File: config.mk
export PLATFORM = asap7
export DESIGN_NAME = data_cache_ctrl
export DESIGN_NICKNAME = d
export VERILOG_FILES = /design/src/rtl/dcache_pkg.sv /design/src/rtl/dcache_array.sv /design/src/rtl/data_cache_ctrl.sv
export SDC_FILE = /design/constraint.sdc
export NUM_CORES = 2
export LEC_CHECK = 0
export BUFFER_PORTS_ARGS = -buffer_cell BUFx2_ASAP7_75t_R
export CORE_MARGIN = 1
export CORE_UTILIZATION = 40
export CORNER = WC
export CTS_CLUSTER_DIAMETER = 25
export DETAILED_ROUTE_END_ITERATION = 7
export HOLD_SLACK_MARGIN = 3.0
export PLACE_DENSITY = 0.59
export SYNTH_ARGS = -nofsm -noshare
export SYNTH_HDL_FRONTEND = slang
export SYNTH_SLANG_ARGS = --single-unit
File: constraint.sdc
# times in ps, capacitances in fF
create_clock -name clk -period 2700 [get_ports clk]
set_input_delay 540 -clock clk [delete_from_list [all_inputs] [get_ports clk]]
set_output_delay 540 -clock clk [all_outputs]
set_load 5 [all_outputs]
File: src/rtl/dcache_pkg.sv
// dcache_pkg: shared state encoding and address-field width helpers for the data cache.
// Latency: n/a (types and constant functions only).
// Backpressure: n/a.
// Contents: state_t (IDLE, REFILL, WRITE, WR_DONE); word_bits/index_bits/tag_bits helpers.
package dcache_pkg;

  typedef enum logic [1:0] {
    IDLE    = 2'd0,
    REFILL  = 2'd1,
    WRITE   = 2'd2,
    WR_DONE = 2'd3
  } state_t;

  // Bits selecting a word inside a line.
  function automatic int unsigned word_bits(input int unsigned words_per_line);
    return $clog2(words_per_line);
  endfunction

  // Bits selecting a line.
  function automatic int unsigned index_bits(input int unsigned num_lines);
    return $clog2(num_lines);
  endfunction

  // Remaining upper address bits after byte offset, word and index.
  function automatic int unsigned tag_bits(input int unsigned addr_w,
                                           input int unsigned num_lines,
                                           input int unsigned words_per_line);
    return addr_w - 2 - $clog2(words_per_line) - $clog2(num_lines);
  endfunction

endpackage

File: src/rtl/dcache_array.sv
// dcache_array: valid/tag/data storage for a direct-mapped cache.
// Latency: combinational read of the selected line; writes take effect on the next rising edge.
// Backpressure: none; writes are accepted every cycle they are enabled.
// Ports: i_clk, i_rst_n (async clear of valid bits only); i_index/i_rd_word select the read
//        word; o_valid/o_tag/o_rdata return the line state; i_data_we/i_wr_word/i_wdata write
//        one word of line i_index; i_fill_done/i_fill_tag mark line i_index valid with a new tag.
module dcache_array
  import dcache_pkg::*;
#(
  parameter int unsigned WORD_BITS  = word_bits(4),
  parameter int unsigned INDEX_BITS = index_bits(16),
  parameter int unsigned TAG_BITS   = tag_bits(32, 16, 4)
) (
  input  logic                  i_clk,
  input  logic                  i_rst_n,
  input  logic [INDEX_BITS-1:0] i_index,
  input  logic [WORD_BITS-1:0]  i_rd_word,
  output logic                  o_valid,
  output logic [TAG_BITS-1:0]   o_tag,
  output logic [31:0]           o_rdata,
  input  logic                  i_data_we,
  input  logic [WORD_BITS-1:0]  i_wr_word,
  input  logic [31:0]           i_wdata,
  input  logic                  i_fill_done,
  input  logic [TAG_BITS-1:0]   i_fill_tag
);

  localparam int unsigned LINES = 2 ** INDEX_BITS;
  localparam int unsigned WORDS = 2 ** WORD_BITS;

  logic [LINES-1:0]    r_valid;
  logic [TAG_BITS-1:0] r_tag  [LINES];
  logic [31:0]         r_data [LINES][WORDS];

  // Only the valid bits need clearing; tag and data are qualified by them.
  always_ff @(posedge i_clk or negedge i_rst_n) begin
    if (!i_rst_n) begin
      r_valid <= '0;
    end else if (i_fill_done) begin
      r_valid[i_index] <= 1'b1;
    end
  end

  always_ff @(posedge i_clk) begin
    if (i_fill_done) begin
      r_tag[i_index] <= i_fill_tag;
    end
  end

  always_ff @(posedge i_clk) begin
    if (i_data_we) begin
      r_data[i_index][i_wr_word] <= i_wdata;
    end
  end

  assign o_valid = r_valid[i_index];
  assign o_tag   = r_tag[i_index];
  assign o_rdata = r_data[i_index][i_rd_word];

endmodule

File: src/rtl/data_cache_ctrl.sv
// data_cache_ctrl: direct-mapped, write-through, no-write-allocate data cache controller.
// Latency: read hit 0 cycles; miss = WORDS_PER_LINE memory handshakes + 1; store = 1 handshake + 1.
// Backpressure: stall freezes the core while refilling or writing through; memory paced by mem_ready.
// Ports: clk, reset (async, active-low); core side cpu_rd/cpu_wr/cpu_addr/cpu_wdata -> cpu_rdata,
//        stall; memory side mem_req/mem_we/mem_addr/mem_wdata -> mem_rdata/mem_ready.
// Optional: define DCACHE_STATS_EN to add saturating hit_count/miss_count outputs.
module data_cache_ctrl
  import dcache_pkg::*;
#(
  parameter int unsigned NUM_LINES      = 16,
  parameter int unsigned WORDS_PER_LINE = 4,
  parameter int unsigned ADDR_W         = 32
) (
  input  logic              clk,
  input  logic              reset,
  input  logic              cpu_rd,
  input  logic              cpu_wr,
  input  logic [ADDR_W-1:0] cpu_addr,
  input  logic [31:0]       cpu_wdata,
  output logic [31:0]       cpu_rdata,
  output logic              stall,
  output logic              mem_req,
  output logic              mem_we,
  output logic [ADDR_W-1:0] mem_addr,
  output logic [31:0]       mem_wdata,
  input  logic [31:0]       mem_rdata,
  input  logic              mem_ready
`ifdef DCACHE_STATS_EN
  ,
  output logic [31:0]       hit_count,
  output logic [31:0]       miss_count
`endif
);

  localparam int unsigned WORD_BITS  = word_bits(WORDS_PER_LINE);
  localparam int unsigned INDEX_BITS = index_bits(NUM_LINES);
  localparam int unsigned TAG_BITS   = tag_bits(ADDR_W, NUM_LINES, WORDS_PER_LINE);
  localparam logic [WORD_BITS-1:0] LAST_WORD = WORD_BITS'(WORDS_PER_LINE - 1);

  state_t                r_state, w_next;
  logic [WORD_BITS-1:0]  r_cnt;

  logic [WORD_BITS-1:0]  w_word;
  logic [INDEX_BITS-1:0] w_index;
  logic [TAG_BITS-1:0]   w_tag;
  logic                  w_valid, w_hit, w_is_rd, w_is_wr;
  logic [TAG_BITS-1:0]   w_line_tag;
  logic [31:0]           w_arr_rdata;
  logic                  w_data_we, w_fill_done, w_refill_ack, w_stall;
  logic [WORD_BITS-1:0]  w_wr_word;
  logic [31:0]           w_wdata;
  logic                  w_unused;

  assign w_word   = cpu_addr[2 +: WORD_BITS];
  assign w_index  = cpu_addr[2 + WORD_BITS +: INDEX_BITS];
  assign w_tag    = cpu_addr[ADDR_W-1 -: TAG_BITS];
  assign w_unused = ^cpu_addr[1:0];

  // A simultaneous load and store is handled as a store.
  assign w_is_wr = cpu_wr;
  assign w_is_rd = cpu_rd && !cpu_wr;
  assign w_hit   = w_valid && (w_line_tag == w_tag);

  dcache_array #(
    .WORD_BITS  (WORD_BITS),
    .INDEX_BITS (INDEX_BITS),
    .TAG_BITS   (TAG_BITS)
  ) u_array (
    .i_clk       (clk),
    .i_rst_n     (reset),
    .i_index     (w_index),
    .i_rd_word   (w_word),
    .o_valid     (w_valid),
    .o_tag       (w_line_tag),
    .o_rdata     (w_arr_rdata),
    .i_data_we   (w_data_we),
    .i_wr_word   (w_wr_word),
    .i_wdata     (w_wdata),
    .i_fill_done (w_fill_done),
    .i_fill_tag  (w_tag)
  );

  always_ff @(posedge clk or negedge reset) begin
    if (!reset) begin
      r_state <= IDLE;
      r_cnt   <= '0;
    end else begin
      r_state <= w_next;
      if (w_fill_done) begin
        r_cnt <= '0;
      end else if (w_refill_ack) begin
        r_cnt <= r_cnt + 1'b1;
      end
    end
  end

  always_comb begin
    w_next       = r_state;
    w_stall      = 1'b0;
    mem_req      = 1'b0;
    mem_we       = 1'b0;
    mem_addr     = '0;
    mem_wdata    = '0;
    w_data_we    = 1'b0;
    w_wr_word    = r_cnt;
    w_wdata      = mem_rdata;
    w_fill_done  = 1'b0;
    w_refill_ack = 1'b0;
    unique case (r_state)
      IDLE: begin
        if (w_is_wr) begin
          w_stall = 1'b1;
          w_next  = WRITE;
        end else if (w_is_rd && !w_hit) begin
          w_stall = 1'b1;
          w_next  = REFILL;
        end
      end
      REFILL: begin
        // Always fills from word 0; the held load replays as a hit in IDLE.
        w_stall  = 1'b1;
        mem_req  = 1'b1;
        mem_addr = {w_tag, w_index, r_cnt, 2'b00};
        if (mem_ready) begin
          w_refill_ack = 1'b1;
          w_data_we    = 1'b1;
          if (r_cnt == LAST_WORD) begin
            w_fill_done = 1'b1;
            w_next      = IDLE;
          end
        end
      end
      WRITE: begin
        w_stall   = 1'b1;
        mem_req   = 1'b1;
        mem_we    = 1'b1;
        mem_addr  = {cpu_addr[ADDR_W-1:2], 2'b00};
        mem_wdata = cpu_wdata;
        w_wr_word = w_word;
        w_wdata   = cpu_wdata;
        if (mem_ready) begin
          // Update the cached copy only when the line is resident: no write allocate.
          w_data_we = w_hit;
          w_next    = WR_DONE;
        end
      end
      WR_DONE: begin
        // One unstalled cycle lets the core retire the store; inputs are ignored here.
        w_next = IDLE;
      end
      default: w_next = IDLE;
    endcase
  end

  // State is already IDLE under reset; these gate the input-dependent outputs too.
  assign stall     = reset & w_stall;
  assign cpu_rdata = reset ? w_arr_rdata : 32'h0;

`ifdef DCACHE_STATS_EN
  logic        r_replay;
  logic [31:0] r_hit_count, r_miss_count;
  logic        w_hit_evt, w_miss_evt;

  // The first IDLE cycle after a refill is the replay of the missed load, not a new hit.
  assign w_hit_evt  = (r_state == IDLE) && w_is_rd && w_hit && !r_replay;
  assign w_miss_evt = (r_state == IDLE) && (w_next == REFILL);

  always_ff @(posedge clk or negedge reset) begin
    if (!reset) begin
      r_replay     <= 1'b0;
      r_hit_count  <= '0;
      r_miss_count <= '0;
    end else begin
      r_replay <= w_fill_done;
      if (w_hit_evt && (r_hit_count != '1)) begin
        r_hit_count <= r_hit_count + 1'b1;
      end
      if (w_miss_evt && (r_miss_count != '1)) begin
        r_miss_count <= r_miss_count + 1'b1;
      end
    end
  end

  assign hit_count  = r_hit_count;
  assign miss_count = r_miss_count;
`endif

endmodule

## Word level (Yosys, flattened, before mapping)

Memory sizes are Yosys's and may differ from the RTL's.
Index checks and enable logic that the tools add are counted.

- Register bits after elaboration: 20
- Latch bits: 0
- RAM bits: 2,432
- Bits in read-only memories: 0
- Input bits: 101
- Output and inout bits: 99
- Memories: 2

- Add/subtract/negate cells: 1
- $mul: 0
- Divide/modulo/power cells: 0
- Order comparisons: 5
- Equal/unequal tests: 9
- Shift-type cells: 0
- Mux-type cells: 38
- Bitwise operators: 4
- Reduce and logical (&&, ||, !) cells: 11

Memory list:

| name | depth | width | read ports | clocked after memory_dff | write ports | line | text |
|---|---|---|---|---|---|---|---|
| u_array.r_data | 16 | 128 | 1 | 0 | 1 | dcache_array.sv:33 | `logic [31:0] r_data [LINES][WORDS];` |
| u_array.r_tag | 16 | 24 | 1 | 0 | 1 | dcache_array.sv:32 | `logic [TAG_BITS-1:0] r_tag [LINES];` |

Operators with widths:

| cell | number |
|---|---|
| two-way mux 32 bit | 6 |
| two-way mux 128 bit | 1 |
| binary-select mux 32 bit (select 2 bit) | 1 |
| demux 32 bit (select 2 bit) | 1 |
| one-hot mux 32 bit (2 select lines) | 1 |
| equality test 24 bit | 1 |
| two-way mux 2 bit | 8 |
| bitwise OR 16 bit | 1 |
| two-way mux 1 bit | 15 |
| one-hot mux 2 bit (4 select lines) | 1 |
| equality test 2 bit, second input constant | 3 |
| >= comparator 3 bit, second input constant | 2 |
| inequality test 2 bit, second input constant | 3 |
| inverter 2 -> 3 bit | 2 |
| logical AND 1 bit | 5 |
| < comparator 4 x 5 -> 1 bit, second input constant | 1 |
| binary-select mux 1 bit (select 4 bit) | 1 |
| demux 1 bit (select 4 bit) | 1 |
| >= comparator 4 x 1 -> 1 bit, second input constant | 1 |
| one-hot mux 1 bit (2 select lines) | 2 |
| AND reduction 4 bit | 1 |
| < comparator 3 x 1 -> 1 bit, second input constant | 1 |
| inequality test 3 bit, second input constant | 1 |
| adder 2 x 1 -> 2 bit, second input constant | 1 |
| other kinds (6) | 7 |

## Logic depth before layout (Yosys ltp)

- Depth after elaboration: 9
- Gate-level depth with buffers: 17
- Depth with buffers taken out: 11

## By module

A second synthesis with hierarchy kept.

- Cells, all modules: 12,987
- Area, all modules: 1,644.201 µm²

Modules (own cells, without submodules):

| module | instances | cells each | area each (µm²) |
|---|---|---|---|
| dcache_array | 1 | 12,758 | 1,622.404 |
| data_cache_ctrl | 1 | 229 | 21.797 |

## Least setup slack after synthesis

No wires, ideal clock.

- Path kind: input port to output port
- From: in cpu_addr[5]
- To: out cpu_rdata[29]
- Arrival: 1,182.2 ps
- Setup slack: 977.8 ps
- Stages: 13
- Path buffers: 7
- Cells stage by stage: BUFx3 > BUFx3 > BUFx2 > BUFx2 > BUFx2 > BUFx2 > BUFx2 > NAND2x1 > OA211x2 > OA21x2 > OR4x1 > OA211x2 > OA21x2

- Cells in the longest elaborated chain, start to end: 5

RTL lines:

| item | line | text |
|---|---|---|
| start: declaration | data_cache_ctrl.sv:18 | `input logic [ADDR_W-1:0] cpu_addr,` |
| memory (16 x 128 bit) | n/a |  |
| binary-select mux 32 bit (select 2 bit) | dcache_array.sv:58 | `assign o_rdata = r_data[i_index][i_rd_word];` |
| two-way mux 32 bit (not written as such) (2 in series) | dcache_array.sv:58 |  |
| two-way mux 32 bit | data_cache_ctrl.sv:157 | `assign cpu_rdata = reset ? w_arr_rdata : 32'h0;` |
| end: declaration | data_cache_ctrl.sv:20 | `output logic [31:0] cpu_rdata,` |

Every way passes these cells. The select of a mux whose other input is x is not followed.

## Worst setup path in the final report

- From: in cpu_addr[5]
- To: out cpu_rdata[22]

The elaborated chain is that of the path after synthesis.

==> impl_results.md <==
- CTS tree: done
- Largest net degree at the start of global routing: 90
- Dpl hpwl: 29.3 mm
- Hold Crit Class: flip-flop to flip-flop
- Vias in the first global route: 102000
- Die ar.: 0.00462 mm^2
- Post-synthesis sequential area ratio: 41.1%
- Critical path arrival: 1574 ps
- Rows: 244
- Status: completed
- Flop2flop setup slack: 1503 ps
- Hold_buf cts: 0
- H-Tree Depth: 4
- DR WL/cell: 3.46 um
- Flops & latches, synth: 2452
- Synth top area cells: DFFHQNx1 41%, NAND2x1 12%, OA21x2 11%, OA211x2 7.3%, AO21x1 5.4%
- M3 routed WL: 22.0 mm
- Slew margin rel.: 4.39%
- Hold Path Origin: u_array.r_data[1][55]
- Synth async-reset ratio: 0.816%
- Sequential cell area: 717 um^2
- Final Wtd Congestion: 0.573
- Setup repair bufs after CTS: 0
- Clk sinks: 2452
- Maximum clock rate: 473 MHz
- TNS Setup: 0 ps
- M4 wire length: 5.30 mm
- Ant diodes: 0
- Cells after synthesis: 13800
- Endpoint class of the critical path: output port
- Ports: 200
- Clk Latency, worst-skew pair: 170 ps
- Initial DRC count: 2796
- Worst Path Max Fanout: 74
- Total Wirelength: 48.0 mm
- Layout cell share with drive strength beyond 1: 30.5%
- # nets final: 13100
- R2r endpoint: u_array.r_data[12][81]
- Starting density of the core: 40.1%
- Kind of critical path: input port to output port
- Top-area cell type share of the netlist area: 40.7%
- Tot Pwr: 3170 uW
- Synth Warn #: 1
- Inserted Clock Buffers: 149
- CTS resizes: 0
- Crit path time final: 2114 ps
- PwrDens: 1790 mW/mm^2
- Synth area leader: DFFHQNx1
- Max-slew violation count: 0
- Max VDD drop: 0.720 mV
- Reg2reg start: r_state[0]
- M2 Wirelength: 20.0 mm
- Number of distinct library cells after synthesis: 42
- Mapped Area: 0.00174 mm^2
- Worst hold margin: 77.5 ps
- Vias: 123000
- Max cap viols: 0
- First-pass detailed-route iteration total: 5
- Startpoint types: input port
- Width of the die: 68.0 um
- Crit share post-route: 78.3%
- Final Hold Fails: 0
- DRC: 0
- Die span in y: 68.0 um
- Area growth from synthesis to layout: 1.65%
- Clock Tree Buf Depth: 4
- Count of buffers from port buffering: 195
- Root Driver: BUFx16f
- CORE AREA: 0.00434 mm^2
- Top sig layer: M7
- Worst slew pin tran: 306 ps
- Worst Hold Endpoint: u_array.r_data[1][55]
- WHS Path Cells: 1
- Leakage power: 22.2 uW
- Average size of a mapped cell: 0.126 um^2
- First-pass GRT wire length: 67.1 mm
- CP required: 2160 ps
- Final Skew: 17.3 ps
- Primary flip-flop cell chosen by synthesis mapping: DFFHQNx1
- Reg2reg path depth: 9
- Fillers: 21200
- Final setup fails: 0
- Post-route ant nets: 0
- Reg clk slew, reported paths: 22 ps
- Total global-route track usage: 11.9%
- Multi-input logic area: 857 um^2
- DR vias/cell: 8.86
- Grt ovf: 0
- RSZ-0062 raised after global routing: no
-- worst max-delay path, stage by stage --
cell,delay [ps]
BUFx8,64
BUFx5,127
BUFx5,130
BUFx5,134
NAND2x1,27
OA211x2,62
OR3x1,50
AND3x1,28
OR4x1,74
OA211x2,66
OA21x2,53
BUFx2,53
-- synthesized netlist by cell type (30+ instances only) --
master,count
BUFx2,1185
AO211x2,40
NOR2x1,391
OA211x2,1083
OR4x1,95
BUFx3,105
OR2x2,105
NAND2x1,2401
AO221x1,70
AND3x1,658
OAI21x1,118
AND2x2,80
BUFx6f,82
BUFx4f,32
BUFx12f,30
AOI21x1,420
INVx1,1137
DFFHQNx1,2432
OA21x2,1855
OR3x1,286
AO21x1,1081
-- per-layer routing --
layer	up-vias	global-route usage, %
M1	44600	-
M3	6989	23.1
M7	-	0
M2	71000	30.6
M4	451	3.00
M5	8	1.20
M6	2	0
-- worst max path at each step --
stage                           start       endpoint
after floorplan           cpu_addr[5]  cpu_rdata[29]
after global placement    cpu_addr[5]   cpu_rdata[0]
after detailed placement  cpu_addr[5]   cpu_rdata[0]
after CTS                 cpu_addr[5]   cpu_rdata[0]
after global routing      cpu_addr[5]  cpu_rdata[22]
final                     cpu_addr[5]  cpu_rdata[22]
-- layout make-up --
class                           count  share of cell area [%]
Multi-Input combinational cell   8764                    48.4
Timing Repair Buffer              515                    2.55
Clock buffer                      239                    4.33
Clock inverter                     20                   0.165
Tie cell                           22                  0.0543
Inverter                         1138                    2.83
Sequential cell                  2452                    40.5
Tap cell                          734                    1.21
-- per-stage QoR --
step,setup slack [ps],instances,util (%),instance area [um^2]
2_1_floorplan,978,13800,-,1740
3_3_place_gp,635,13600,38.9,1690
3_5_place_dp,628,13600,38.9,1690
4_1_cts,631,13900,40.8,1770
5_1_grt,563,13900,40.8,1770
6_report,586,13900,40.8,1770
-- cells by family after synthesis --
kind of cell,count (synthesis),synth area share (%)
AOI/OAI and AO/OA,4707,28.6
and+or+nand+nor,4051,20.5
buffers and inverters,2572,9.70
DFF,2452,41.1
xor gates and xnor gates,6,0.0552
other,2,0.00502
-- state kept, by name, indices dropped and copies added, names as in the netlist --
| signal | count |
|---|---|
| u_array.r_data | 2048 |
| u_array.r_tag | 384 |
| u_array.r_valid | 16 |
| r_cnt | 2 |
| r_state | 2 |
-- report_power, final --
| part | switching [uW] | internal (uW) | leakage [uW] |
|---|---|---|---|
| sequential | 146 | 1290 | 7.81 |
| combinational | 444 | 453 | 12.6 |
| clock | 313 | 497 | 1.72 |
| total | 902 | 2240 | 22.2 |
-- cell usage in the layout (no fill, tap or decap), types with 6 or more instances in the layout --
cell,netlist,final
NAND2x1,2401,2401
BUFx4f,32,23
AO21x1,1081,1049
BUFx3,105,60
INVx1,1137,1131
AO33x2,18,18
AOI21x1,420,420
XNOR2x2,6,6
OA211x2,1083,1083
OAI21x1,118,118
INVx3,1,14
BUFx10,0,23
OA21x2,1855,1855
OR4x1,95,95
AND4x1,11,11
BUFx5,0,98
AO32x1,8,8
AO221x1,70,70
DFFASRHQNx1,20,20
DFFHQNx1,2432,2432
OR2x2,105,105
BUFx16f,0,17
AND2x2,80,80
BUFx2,1185,360
AO211x2,40,40
BUFx6f,82,28
AOI22x1,7,7
TIEHIx1,1,20
AND3x1,658,658
NOR2x1,391,391
BUFx24,0,140
OR3x1,286,286
AO21x2,0,32
AND5x1,13,13
Note: power is estimated with default switching activity, not from simulation.
